--- config.mk ---
export PLATFORM = ihp-sg13g2
export DESIGN_NAME = mul_share_arb
export DESIGN_NICKNAME = d
export VERILOG_FILES = /design/src/rtl/mul_share_arb.sv
export SDC_FILE = /design/constraint.sdc
export NUM_CORES = 1
export LEC_CHECK = 0
export BUFFER_PORTS_ARGS = -buffer_cell sg13g2_buf_2
export CAP_MARGIN = 40
export CORE_MARGIN = 20
export CORE_UTILIZATION = 56
export CTS_CLUSTER_DIAMETER = 40
export DETAILED_ROUTE_END_ITERATION = 10
export HOLD_SLACK_MARGIN = 0.03
export PLACE_DENSITY = 0.92
export SLEW_MARGIN = 5
export SYNTH_ARGS = -nofsm -noshare
export SYNTH_HDL_FRONTEND = slang
export SYNTH_SLANG_ARGS = --single-unit
--- constraint.sdc ---
create_clock -name clk -period 1.58 [get_ports clk]
set_clock_uncertainty 0.2 [all_clocks]
set_input_delay 0.079 -clock clk [delete_from_list [all_inputs] [get_ports clk]]
set_output_delay 0.079 -clock clk [all_outputs]
set_load 0.05 [all_outputs]
--- src/rtl/mul_share_arb.sv ---
// Two-requester round-robin front end for a shared combinational multiplier.
// A request is granted in IDLE, its operands are latched, and the product is
// registered one cycle later together with the owner's ID and a valid pulse.

// Combinational unsigned N x N multiplier producing the full 2N-bit product.
module mul #(
  parameter int N = 4
) (
  output logic [2*N-1:0] Y,
  input  logic [N-1:0]   A,
  input  logic [N-1:0]   B
);

  assign Y = {{N{1'b0}}, A} * {{N{1'b0}}, B};

endmodule

// state | meaning
// ------+-----------------------------------------------------------
// IDLE  | waiting; samples req0/req1 and grants one at each edge
// MUL   | operands latched; product written to y at the next edge
module mul_share_arb #(
  parameter int N  = 4,
  parameter int CW = 8
) (
  input  logic            clk,
  input  logic            reset,
  input  logic            req0,
  input  logic [N-1:0]    a0,
  input  logic [N-1:0]    b0,
  input  logic            req1,
  input  logic [N-1:0]    a1,
  input  logic [N-1:0]    b1,
  output logic            gnt0,
  output logic            gnt1,
  output logic [2*N-1:0]  y,
  output logic            y_valid,
  output logic            y_id,
  output logic            busy,
  output logic [CW-1:0]   op_count
);

  typedef enum logic {
    IDLE = 1'b0,
    MUL  = 1'b1
  } state_t;

  state_t         state;
  logic           last;
  logic [N-1:0]   op_a;
  logic [N-1:0]   op_b;
  logic [2*N-1:0] prod;
  logic           grant_any;
  logic           grant_id;

  mul #(.N(N)) u_mul (
    .Y (prod),
    .A (op_a),
    .B (op_b)
  );

  // Round-robin pick: a lone requester wins; on contention the one that was
  // not granted last time wins. last also tags the operation being multiplied.
  always_comb begin
    grant_any = req0 | req1;
    grant_id  = req1 & (~req0 | ~last);
  end

  // Sequencing FSM with all outputs registered.
  always_ff @(posedge clk or posedge reset) begin
    if (reset) begin
      state    <= IDLE;
      last     <= 1'b1;
      op_a     <= '0;
      op_b     <= '0;
      gnt0     <= 1'b0;
      gnt1     <= 1'b0;
      y        <= '0;
      y_valid  <= 1'b0;
      y_id     <= 1'b0;
      busy     <= 1'b0;
      op_count <= '0;
    end else begin
      case (state)
        IDLE: begin
          y_valid <= 1'b0;
          if (grant_any) begin
            op_a  <= grant_id ? a1 : a0;
            op_b  <= grant_id ? b1 : b0;
            gnt0  <= ~grant_id;
            gnt1  <= grant_id;
            last  <= grant_id;
            busy  <= 1'b1;
            state <= MUL;
          end else begin
            gnt0 <= 1'b0;
            gnt1 <= 1'b0;
            busy <= 1'b0;
          end
        end
        MUL: begin
          y        <= prod;
          y_id     <= last;
          y_valid  <= 1'b1;
          op_count <= op_count + CW'(1);
          gnt0     <= 1'b0;
          gnt1     <= 1'b0;
          busy     <= 1'b0;
          state    <= IDLE;
        end
        default: begin
          gnt0    <= 1'b0;
          gnt1    <= 1'b0;
          y_valid <= 1'b0;
          busy    <= 1'b0;
          state   <= IDLE;
        end
      endcase
    end
  end

endmodule

-- Yosys cells after proc, flatten, opt, wreduce, memory -nomap -nowiden
Index checks and enable logic that the tools add are counted.
- output and inout bits: 21
- flip-flop bits (word level): 30
- input bits: 20
- word-level logic and storage cells: 29
- reduce and logical (&&, ||, !) cells: 1
- multiplexer cells: 9
- $add $sub $neg: 1
- bitwise logic cells: 7
- multipliers: 1
- operators with widths (operator ; count):
    8-bit by 1-bit adder with 8-bit output (second input constant) ; 1
    4-bit by 4-bit multiplier with 8-bit output ; 1
    4-bit two-way mux ; 2
    1-bit one-hot mux with 2 select lines ; 4
    1-bit NOT ; 4
    1-bit two-way mux ; 3
    1-bit bitwise OR ; 2
    2-bit AND reduction ; 1
    1-bit bitwise AND ; 1

-- Logic depth before layout (Yosys ltp)
Gate-level depths: netlist of the first run.
- depth in word-level cells: 6
- depth in mapped cells: 9
- depth with buffers taken out: 7

-- Modules after synthesis
From an unflattened synthesis of the first run, not the netlist that was laid out.
- cells, all modules: 226
- area total of the unflattened synthesis: 3632.1 um^2
- by module, submodules not included (module ; sequential area each (um^2) ; cells an instance ; instances ; area each (um^2)):
    mul_share_arb ; 1469.7 ; 115 ; 1 ; 2420.4
    mul ; 0.0 ; 111 ; 1 ; 1211.7

-- Worst setup path before layout of the first run
Ideal clock, no wire load.
- path kind: register -> register
- start point: register state
- end point: register op_count[7]
- setup time: 0.129 ns
- slack: 0.109 ns
- clock period less this slack: 1.471 ns
- arrival time: 1.142 ns
- data required time: 1.251 ns
- stages on the path, launching flop included: 7
- buffers on the path: 1
- path through: dfrbpq_1 -> buf_1 -> nand3_1 -> nor2_1 -> nand4_1 -> nor2_1 -> xor2_1
- RTL lines (what ; RTL line ; RTL):
    from (decl) ; 48 ; state_t state;
    from (signal assigned) ; 72 ; state <= IDLE;
    from (signal assigned) ; 94 ; state <= MUL;
    from (signal assigned) ; 109 ; state <= IDLE;
    to (signal assigned) ; 105 ; op_count <= op_count + CW'(1);
    to (decl) ; 40 ; output logic [CW-1:0] op_count

-- Final worst setup path of the first run
- start point: register op_a[2]
- end point: register y[7]
- word-level cells in the longest chain between the ends: 1
- ends and longest elaborated chain (what ; RTL line ; RTL):
    from (decl) ; 50 ; logic [N-1:0] op_a;
    from (signal assigned) ; 88 ; op_a <= grant_id ? a1 : a0;
    4-bit by 4-bit multiplier with 8-bit output ; 14 ; assign Y = {{N{1'b0}}, A} * {{N{1'b0}}, B};
    to (signal assigned) ; 102 ; y <= prod;
    to (decl) ; 36 ; output logic [2*N-1:0] y,
Every way passes these cells.
A chain may end at the register's enable or synchronous reset.

==> flow_metrics.tcl, run 1 <==
set metrics [dict create \
    rsz0062_at_grt "yes" \
    wirelength_um 7910 \
    io_buffers 40 \
    layout-drive-gt1-share_pct 21.8 \
    synth_cells 214 \
    initial_core_util_pct 60.8 \
    stdcell_count 316 \
    pre_cts_slack_ps -71.3 \
    peakVddDrop_uv 3330 \
    fmaxAchievable_mhz 633 \
    tns_ps -0.159 \
    power_mw 3.19 \
    arrival_ps 1470 \
    finalMaxSlewViolations 0 \
    final_nets 336 \
    fin_crit_sh_pct 100 \
    drv_fanout 0 \
    hold_viol 0 \
    coreArea_mm2 0.00555 \
    synth_cell_type_count 28 \
    die_w_um 118 \
    critPathMaxFanout 8 \
    min-delay-path-class "input pin to flop" \
    cts_buffers 9 \
    critPathBufInv 1 \
    cp-end-kind "flop" \
    tightestPinTransition_ps 236 \
    final_util_pct 80.4 \
    slew_headroom_pct 90.6 \
    nWellTaps 0 \
    ios 41 \
    grt_usage_pct 7.81 \
    fp.dieArea_mm2 0.0138 \
    synth_area_per_cell_um2 15.8 \
    grt_pass1_wl_um 11900 \
    synthFlopType "dfrbpq_1" \
    wl_metal2_um 4290 \
    worst_setup_path_start_kind "flop" \
    cts_tree "built" \
    setup_viol 1 \
    p_leak_nw 107 \
    antenna_found_initial 0 \
    dr_wl_metal4_um 621 \
    synth_area_mm2 0.00337 \
    syn2layout_area_growth_pct 32.3 \
    crit_start "op_a[2]$_DFFE_PP0P_" \
    cpPeakStageDelay_ps 220 \
    htreeDepth 3 \
    clkSlewWorstSetupHoldPaths_ps 40 \
    min_from "req0" \
    r2r-start "op_a[2]$_DFFE_PP0P_" \
    cts_root_buffer "buf_4" \
    gp_congestion 0.519 \
    critical_path_class "flop to flop" \
    ys_seq_elements 30 \
    crit_chain "buf_2 > nand2_1 > a221oi_1 > nand3_1 > nand2b_1 > or3_1 > a22oi_1" \
    fillers 206 \
    synth_nets 234 \
    grt_pass1_vias 1817 \
    fin_ws_ps -0.159 \
    synth_warnings 1 \
    cap_violations 0 \
    vias 1939 \
    wl_metal3_um 2960 \
    status "finished with violations" \
    num_antenna_cells 0 \
    ys_seq_area_share_pct 43.6 \
    power_density_mw_per_mm2 714 \
    crit_family "simple AND/OR/NAND/NOR gates" \
    grt_max_degree 9 \
    drtIter0Drc 166 \
    dieHeight_um 118 \
    violations "negative setup slack" \
    routed_via_density 6.14 \
    wire_per_inst_um 25.0 \
    drc 0 \
    grt-ovfl-total 0 \
    antenna_left 0 \
    slowest_stage "a221oi_1" \
    dp.cells 271 \
    worstSkewPairLatency_ps 220 \
    post-dp-hpwl_um 5420 \
    fin_crit_ps 1580 \
    clockBufferDepth 2 \
    row_count 19 \
    firstDrtPassIters 4 \
    clock-sinks 30 \
    cp_data_required_time_ps 1470 \
]
-- cells by family after synthesis --
logic type / count (synthesis) / share of synthesized area [%]
XOR/XNOR: 17 / 7.32
flip-flops: 30 / 43.6
AND/OR/NAND/NOR: 78 / 20.5
AO/OA/AOI/OAI: 46 / 14.0
multiplexers: 15 / 8.07
buffers and inverters: 28 / 6.56
-- repair_timing --
action	in CTS	in global routing
pin swaps	3	15
hold endpoints to repair	14	0
setup endpoints to repair	3	11
setup buffers	4	10
gates cloned	0	0
hold buffers	20	0
gates resized for setup	3	15
-- state kept, by name, summed over array words and instances, names as in the netlist --
signal    cells
op_count      8
y             8
op_a          4
op_b          4
gnt0          1
gnt1          1
last          1
state         1
y_id          1
y_valid       1
-- synthesized netlist by cell type (5+ instances only) --
library cell / number / share of area (%)
dfrbpq_1: 30 / 44
nand2_1: 23 / 4.9
o21ai_1: 18 / 4.8
nor2_1: 17 / 3.7
mux2_1: 15 / 8.1
inv_1: 14 / 2.3
a21oi_1: 12 / 3.2
xnor2_1: 12 / 5.2
a22oi_1: 7 / 2.3
and2_1: 6 / 1.6
buf_1: 6 / 1.3
buf_2: 6 / 1.6
nand3_1: 6 / 1.6
a221oi_1: 5 / 2.2
nand3b_1: 5 / 1.9
xor2_1: 5 / 2.2
-- stage by stage --
step / hold WS [ps] / area, um^2
floorplan: 66.8 / 3370
global placement: 66.5 / 3820
detailed placement: 67.5 / 3820
CTS: 81.8 / 4340
global route: 63.3 / 4460
finish: 74.8 / 4460
-- worst reg2reg max path, stage by stage, from the launching register on --
cell      delay (ps)
dfrbpq_2         210
buf_2            130
nand2_1          140
a221oi_1         220
nand3_1          190
nand2b_1         150
or3_1            160
a22oi_1           70
-- where the power goes --
part / internal (mW) / switching, mW
clock network: 0.211 / 0.178
registers: 1.34 / 0.145
logic: 0.528 / 0.784
total: 2.08 / 1.11
-- per-layer routing --
layer	global-route usage, %	vias to the layer above	share of wire (%)
Metal4	0.137	4	7.9
Metal5	0	-	0.47
Metal2	21.7	859	54
Metal1	-	967	-
Metal3	10.8	109	37
-- cell usage in the layout (no fill, tap or decap), drive strengths merged --
| master | Yosys | layout |
|---|---|---|
| xnor2 | 12 | 12 |
| and3 | 1 | 1 |
| nor2b | 2 | 2 |
| dfrbpq | 30 | 30 |
| a22oi | 7 | 7 |
| dlygate4sd3 | 0 | 20 |
| xor2 | 5 | 5 |
| or4 | 1 | 1 |
| or3 | 4 | 4 |
| o21ai | 18 | 18 |
| a21oi | 12 | 12 |
| nor4 | 1 | 1 |
| nand2b | 4 | 4 |
| inv | 14 | 16 |
| nor2 | 17 | 17 |
| nand4 | 3 | 3 |
| a21o | 4 | 4 |
| a221oi | 5 | 5 |
| buf | 14 | 94 |
| nand3 | 6 | 6 |
| nand3b | 5 | 5 |
| nand2 | 24 | 24 |
| nor3 | 3 | 3 |
| and4 | 1 | 1 |
| and2 | 6 | 6 |
| mux2 | 15 | 15 |
-- area by class of cell --
type / instances / area, um^2 / share of cell area, %
multi-input combinational: 156 / 1700 / 38.0
timing repair buffer: 105 / 1070 / 23.9
clock buffer: 9 / 131 / 2.93
sequential: 30 / 1480 / 33.2
inverter: 14 / 76.2 / 1.71
clock inverter: 2 / 10.9 / 0.244
-- path summary, 6_finish.rpt --
kind                                           endpoint  slack, ps  cells past startpoint
max in group asynchronous                gnt0$_DFF_PP0_        500                      4
worst max-delay path                   y[7]$_DFFE_PP0P_       -0.2                      7
worst min register to register  op_count[7]$_DFFE_PP0P_         80                      1
worst max register to register         y[7]$_DFFE_PP0P_       -0.2                      7
worst min-delay path                     gnt0$_DFF_PP0_         70                      5
min in group asynchronous       op_count[6]$_DFFE_PP0P_        400                      3
(Power assumes the default switching activity.)
==> inputs of run 2 (changes only) <==
CORE_MARGIN = unset   (was 20)
==> run 2 against run 1 <==
  * The run now ends clean
  * Sequential power hardly changed
  * Utilization is 5.0 points lower
  * Sequential cell count stayed put
  * Highest routed layer unchanged
==> flow_metrics.tcl, run 2 (synthesis results as in run 1) <==
set metrics [dict create \
    cts_tree "built" \
    clkSlewWorstSetupHoldPaths_ps 30 \
    num_antenna_cells 0 \
    whs_endpoint "gnt0$_DFF_PP0_" \
    r2r-start "op_a[1]$_DFFE_PP0P_" \
    wire_per_inst_um 22.4 \
    setup_viol 0 \
    critPathMaxFanout 8 \
    drv_fanout 0 \
    wirelength_um 6890 \
    gp_congestion 0.511 \
    min_from "req0" \
    syn2layout_area_growth_pct 30.7 \
    coreArea_mm2 0.00584 \
    antenna_found_initial 0 \
    power_density_mw_per_mm2 707 \
    critical_path_class "input pin to flop" \
    final_cell_mix "48 x buf_2, 24 x dfrbpq_1, 24 x buf_1" \
    worstSkewPairLatency_ps 210 \
    min-delay-path-class "input pin to flop" \
    finalMaxSlewViolations 0 \
    post-dp-hpwl_um 4940 \
    cap_violations 0 \
    clock-sinks 30 \
    final_nets 328 \
    cts_buffers 9 \
    pre_cts_slack_ps -59.4 \
    row_count 20 \
    grt_max_degree 9 \
    die_w_um 113 \
    r2r_cells 9 \
    top_regs "op_count: 8 flops, y: 8 flops" \
    htreeDepth 3 \
    antenna_left 0 \
    tightestPinTransition_ps 229 \
    status "finished, final reports clean" \
    stdcell_count 308 \
    dp.cells 269 \
    dieHeight_um 113 \
    peakVddDrop_uv 4060 \
    slew_headroom_pct 90.9 \
    drtIter0Drc 149 \
    fin_crit_ps 1530 \
    fin_crit_sh_pct 96.7 \
    fmaxAchievable_mhz 655 \
    hold_viol 0 \
    arrival_ps 1410 \
    fin_ws_ps 52.7 \
    timing.hold.ws_ps 85.2 \
    cp-end-kind "flop" \
    ios 41 \
    initial_core_util_pct 57.7 \
    mostFrequentLayoutCell "buf_2" \
    cts_root_buffer "buf_4" \
    nWellTaps 0 \
    grt_usage_pct 7.69 \
    grt_pass1_wl_um 10800 \
    hold_depth 5 \
    firstDrtPassIters 4 \
    placed_area_mm2 0.00381 \
    cp_data_required_time_ps 1470 \
    grt-ovfl-total 0 \
    layout-drive-gt1-share_pct 23.4 \
    tns_ps 0 \
    rrSetupSlack_ps 50 \
    design_area_mm2 0.00441 \
    rsz0062_at_grt "yes" \
    r2r_end "y[5]$_DFFE_PP0P_" \
    io_buffers 40 \
    drc 0 \
    grt_pass1_vias 1742 \
    p_leak_nw 125 \
    fp.dieArea_mm2 0.0127 \
    worst_setup_path_start_kind "input pin" \
    clockBufferDepth 2 \
    routed_via_density 5.93 \
    vias 1826 \
]
==> run 2: changes by cell type in the layout (fill, tap and decap cells not counted), sizes merged <==
cell	delta
buf	-8
==> run 2: timing repair <==
action	4_1_cts	5_1_grt
setup buffers	3	5
gates resized for setup	3	19
cloned	0	0
hold buffers	20	0
pin swaps	1	10
hold endpoints to repair	13	0
setup endpoints to repair	2	11
==> run 2: how the worst max path moves through the flow <==
stage / start / endpoint / slack, ps / depth (start not counted)
3_5_place_dp: op_a[1]$_DFFE_PP0P_ / y[5]$_DFFE_PP0P_ / -60 / 8
6_report: req1 / op_a[0]$_DFFE_PP0P_ / 50 / 7
4_1_cts: op_b[3]$_DFFE_PP0P_ / y[5]$_DFFE_PP0P_ / 5 / 9
3_3_place_gp: op_a[1]$_DFFE_PP0P_ / y[5]$_DFFE_PP0P_ / -7 / 8
5_1_grt: op_a[2]$_DFFE_PP0P_ / y[5]$_DFFE_PP0P_ / -80 / 9
2_1_floorplan: state$_DFF_PP0_ / op_count[7]$_DFFE_PP0P_ / 110 / 6
==> run 2: layout make-up <==
class,instances,area [um^2]
inverter,14,78.0
fill,250,1440
multi-input combinational,156,1690
clock buffer,9,131
clock inverter,2,10.9
timing repair buffer,97,1020
sequential,30,1480
==> run 2: layer usage <==
metal / track usage (%) / routed length (um)
Metal2: 21.2 / 3750
Metal3: 10.9 / 2720
Metal4: 0 / 365
Metal5: 0 / 50
==> run 2: power by group <==
group	internal (mW)	total, mW	switching [mW]
Combinational	0.515	1.27	0.751
Sequential	1.34	1.46	0.125
Clock	0.212	0.385	0.174
Total	2.07	3.12	1.05
==> run 2: per-stage QoR <==
| step | total power, mW | utilization, % |
|---|---|---|
| CTS | 3.06 | 73.7 |
| finish | 3.12 | 75.4 |
| floorplan | 2.30 | - |
| global route | 3.30 | 75.4 |
| global placement | 2.57 | 65.2 |
| detailed placement | 2.60 | 65.2 |
==> run 2: critical path, stage by stage <==
cell	delay (ps)
dlygate4sd3_1	360
buf_2	80
o21ai_1	60
buf_4	160
mux2_1	160
dlygate4sd3_1	380
mux2_1	120
==> inputs of run 3 (changes only) <==
CORE_UTILIZATION = 55   (was 56)
PLACE_DENSITY = 0.91   (was 0.92)
==> run 3 against run 2 <==
  * The flow now finishes with violations (negative setup slack)
  * Clock-buffer cell count is the same
  * Die area increased by 1.2%
  * Fmax fell by 4.0%
  * Non-clock buffer count grew 3
  * Register-to-register slack worse by 60 ps
  * Sequential share of layout area shrank 0.056 points
  * Clock power rose by 3%
  * Critical endpoint is now y[5]$_DFFE_PP0P_
  * Largest cell class unchanged
  * Largest power group unchanged
  * Highest routed layer is now Metal4
==> flow_metrics.tcl, run 3 (synthesis results as in run 1) <==
set metrics [dict create \
    status "finished with violations" \
    violations "negative setup slack" \
    io_buffers 40 \
    row_count 20 \
    cts_root_buffer "buf_4" \
    drv_fanout 0 \
    final_util_pct 75.2 \
    rsz0062_at_grt "yes" \
    power_density_mw_per_mm2 712 \
    final_nets 331 \
    worst_setup_path_start_kind "flop" \
    cp-end-kind "flop" \
    r2r-start "op_b[3]$_DFFE_PP0P_" \
    min_from "op_count[7]$_DFFE_PP0P_" \
    grt_use_metal2_pct 20.1 \
    worstSkewPairLatency_ps 220 \
    grt_usage_pct 7.63 \
    fin_crit_sh_pct 101 \
    syn2layout_area_growth_pct 31.0 \
    cap_violations 0 \
    vias 1825 \
    r2r_end "y[5]$_DFFE_PP0P_" \
    dp.cells 273 \
    antenna_left 0 \
    clkSlewWorstSetupHoldPaths_ps 40 \
    cpPeakStageDelay_ps 240 \
    wire_per_inst_um 22.5 \
    stdcell_count 311 \
    cts_tree "built" \
    fin_crit_ps 1590 \
    nWellTaps 0 \
    mostFrequentLayoutCell "buf_2" \
    rrSetupSlack_ps -10 \
    layout-drive-gt1-share_pct 21.9 \
    pre_cts_slack_ps -34.5 \
    clock-sinks 30 \
    num_antenna_cells 0 \
    timing.hold.ws_ps 82.2 \
    drtIter0Drc 183 \
    coreArea_mm2 0.00588 \
    cts_buffers 9 \
    setup_viol 1 \
    peakVddDrop_uv 5360 \
    final_cell_mix "45 x buf_2, 31 x buf_1, 23 x nand2_1, 23 x dfrbpq_1, 20 x dlygate4sd3_1" \
    htreeDepth 3 \
    slew_headroom_pct 90.9 \
    post-dp-hpwl_um 5180 \
    min-delay-path-class "flop to flop" \
    crit_chain "xnor2_1 > a221oi_1 > buf_2 > nand3_1 > o21ai_1 > a221oi_1 > buf_1 > o21ai_1 > nand3_1" \
    tns_ps -10.3 \
    gp_congestion 0.511 \
    top_regs "op_count: 8 flops, y: 8 flops" \
    drc 0 \
    firstDrtPassIters 4 \
    hold_depth 1 \
    metal3_usage_pct 11.3 \
    grt_max_degree 9 \
    fmaxAchievable_mhz 629 \
    dieHeight_um 113 \
    hold_viol 0 \
    grt_pass1_vias 1767 \
    wirelength_um 7000 \
    arrival_ps 1500 \
    initial_core_util_pct 57.4 \
    top_usage_layer "Metal2" \
    global_route.usage.metal4_pct 0.227 \
    grt-ovfl-total 0 \
    antenna_found_initial 0 \
    die_w_um 113 \
    grt_pass1_wl_um 10800 \
    critical_path_class "flop to flop" \
    critPathMaxFanout 3 \
    p_leak_nw 126 \
    cp_data_required_time_ps 1490 \
    routed_via_density 5.87 \
    r2r_cells 9 \
    fin_ws_ps -10.3 \
    whs_endpoint "op_count[7]$_DFFE_PP0P_" \
    tightestPinTransition_ps 228 \
    fp.dieArea_mm2 0.0128 \
    slowest_stage "a221oi_1" \
    finalMaxSlewViolations 0 \
    clockBufferDepth 2 \
    ios 41 \
]
-- run 3: stage by stage --
step	total power [mW]	instance area, um^2
floorplan	2.30	3370
global placement	2.59	3850
detailed placement	2.64	3850
CTS	3.10	4340
global route	3.32	4420
finish	3.15	4420
-- run 3: layer usage --
| metal | wire [um] | up-vias |
|---|---|---|
| Metal5 | 0 | - |
| Metal1 | - | 958 |
| Metal2 | 3830 | 795 |
| Metal4 | 431 | 0 |
| Metal3 | 2730 | 72 |
-- run 3: power by group --
group	internal (mW)	switching (mW)
registers	1.34	0.132
logic	0.519	0.763
clock network	0.212	0.183
-- run 3: critical path: cells and delay by family, from the launching register on --
kind / cells / cell delay, ps
flops: 1 / 200
compound gates: 4 / 530
buf+inv: 2 / 240
xor+xnor: 1 / 110
simple gates: 2 / 190
-- run 3: how the worst max path moves through the flow --
| stage | startpoint | to | cells past startpoint |
|---|---|---|---|
| 2_1_floorplan | state$_DFF_PP0_ | op_count[7]$_DFFE_PP0P_ | 6 |
| 3_3_place_gp | op_b[1]$_DFFE_PP0P_ | y[6]$_DFFE_PP0P_ | 8 |
| 3_5_place_dp | op_a[2]$_DFFE_PP0P_ | y[7]$_DFFE_PP0P_ | 7 |
| 4_1_cts | op_a[0]$_DFFE_PP0P_ | y[7]$_DFFE_PP0P_ | 8 |
| 5_1_grt | op_a[0]$_DFFE_PP0P_ | y[5]$_DFFE_PP0P_ | 9 |
| 6_report | op_b[3]$_DFFE_PP0P_ | y[5]$_DFFE_PP0P_ | 9 |
-- run 3: repair_timing --
item	in CTS	in global routing
pin swaps	2	15
endpoints found under the hold margin	15	0
hold buffers	20	0
endpoints found under the setup margin	3	9
setup buffers	2	5
resized for setup	2	16
-- run 3: cell type report --
type / instances / area (um^2)
fill: 250 / 1460
multi-input combinational: 156 / 1690
inverter: 14 / 76.2
clock inverter: 2 / 10.9
timing repair buffer: 100 / 1030
clock buffer: 9 / 131
sequential: 30 / 1480
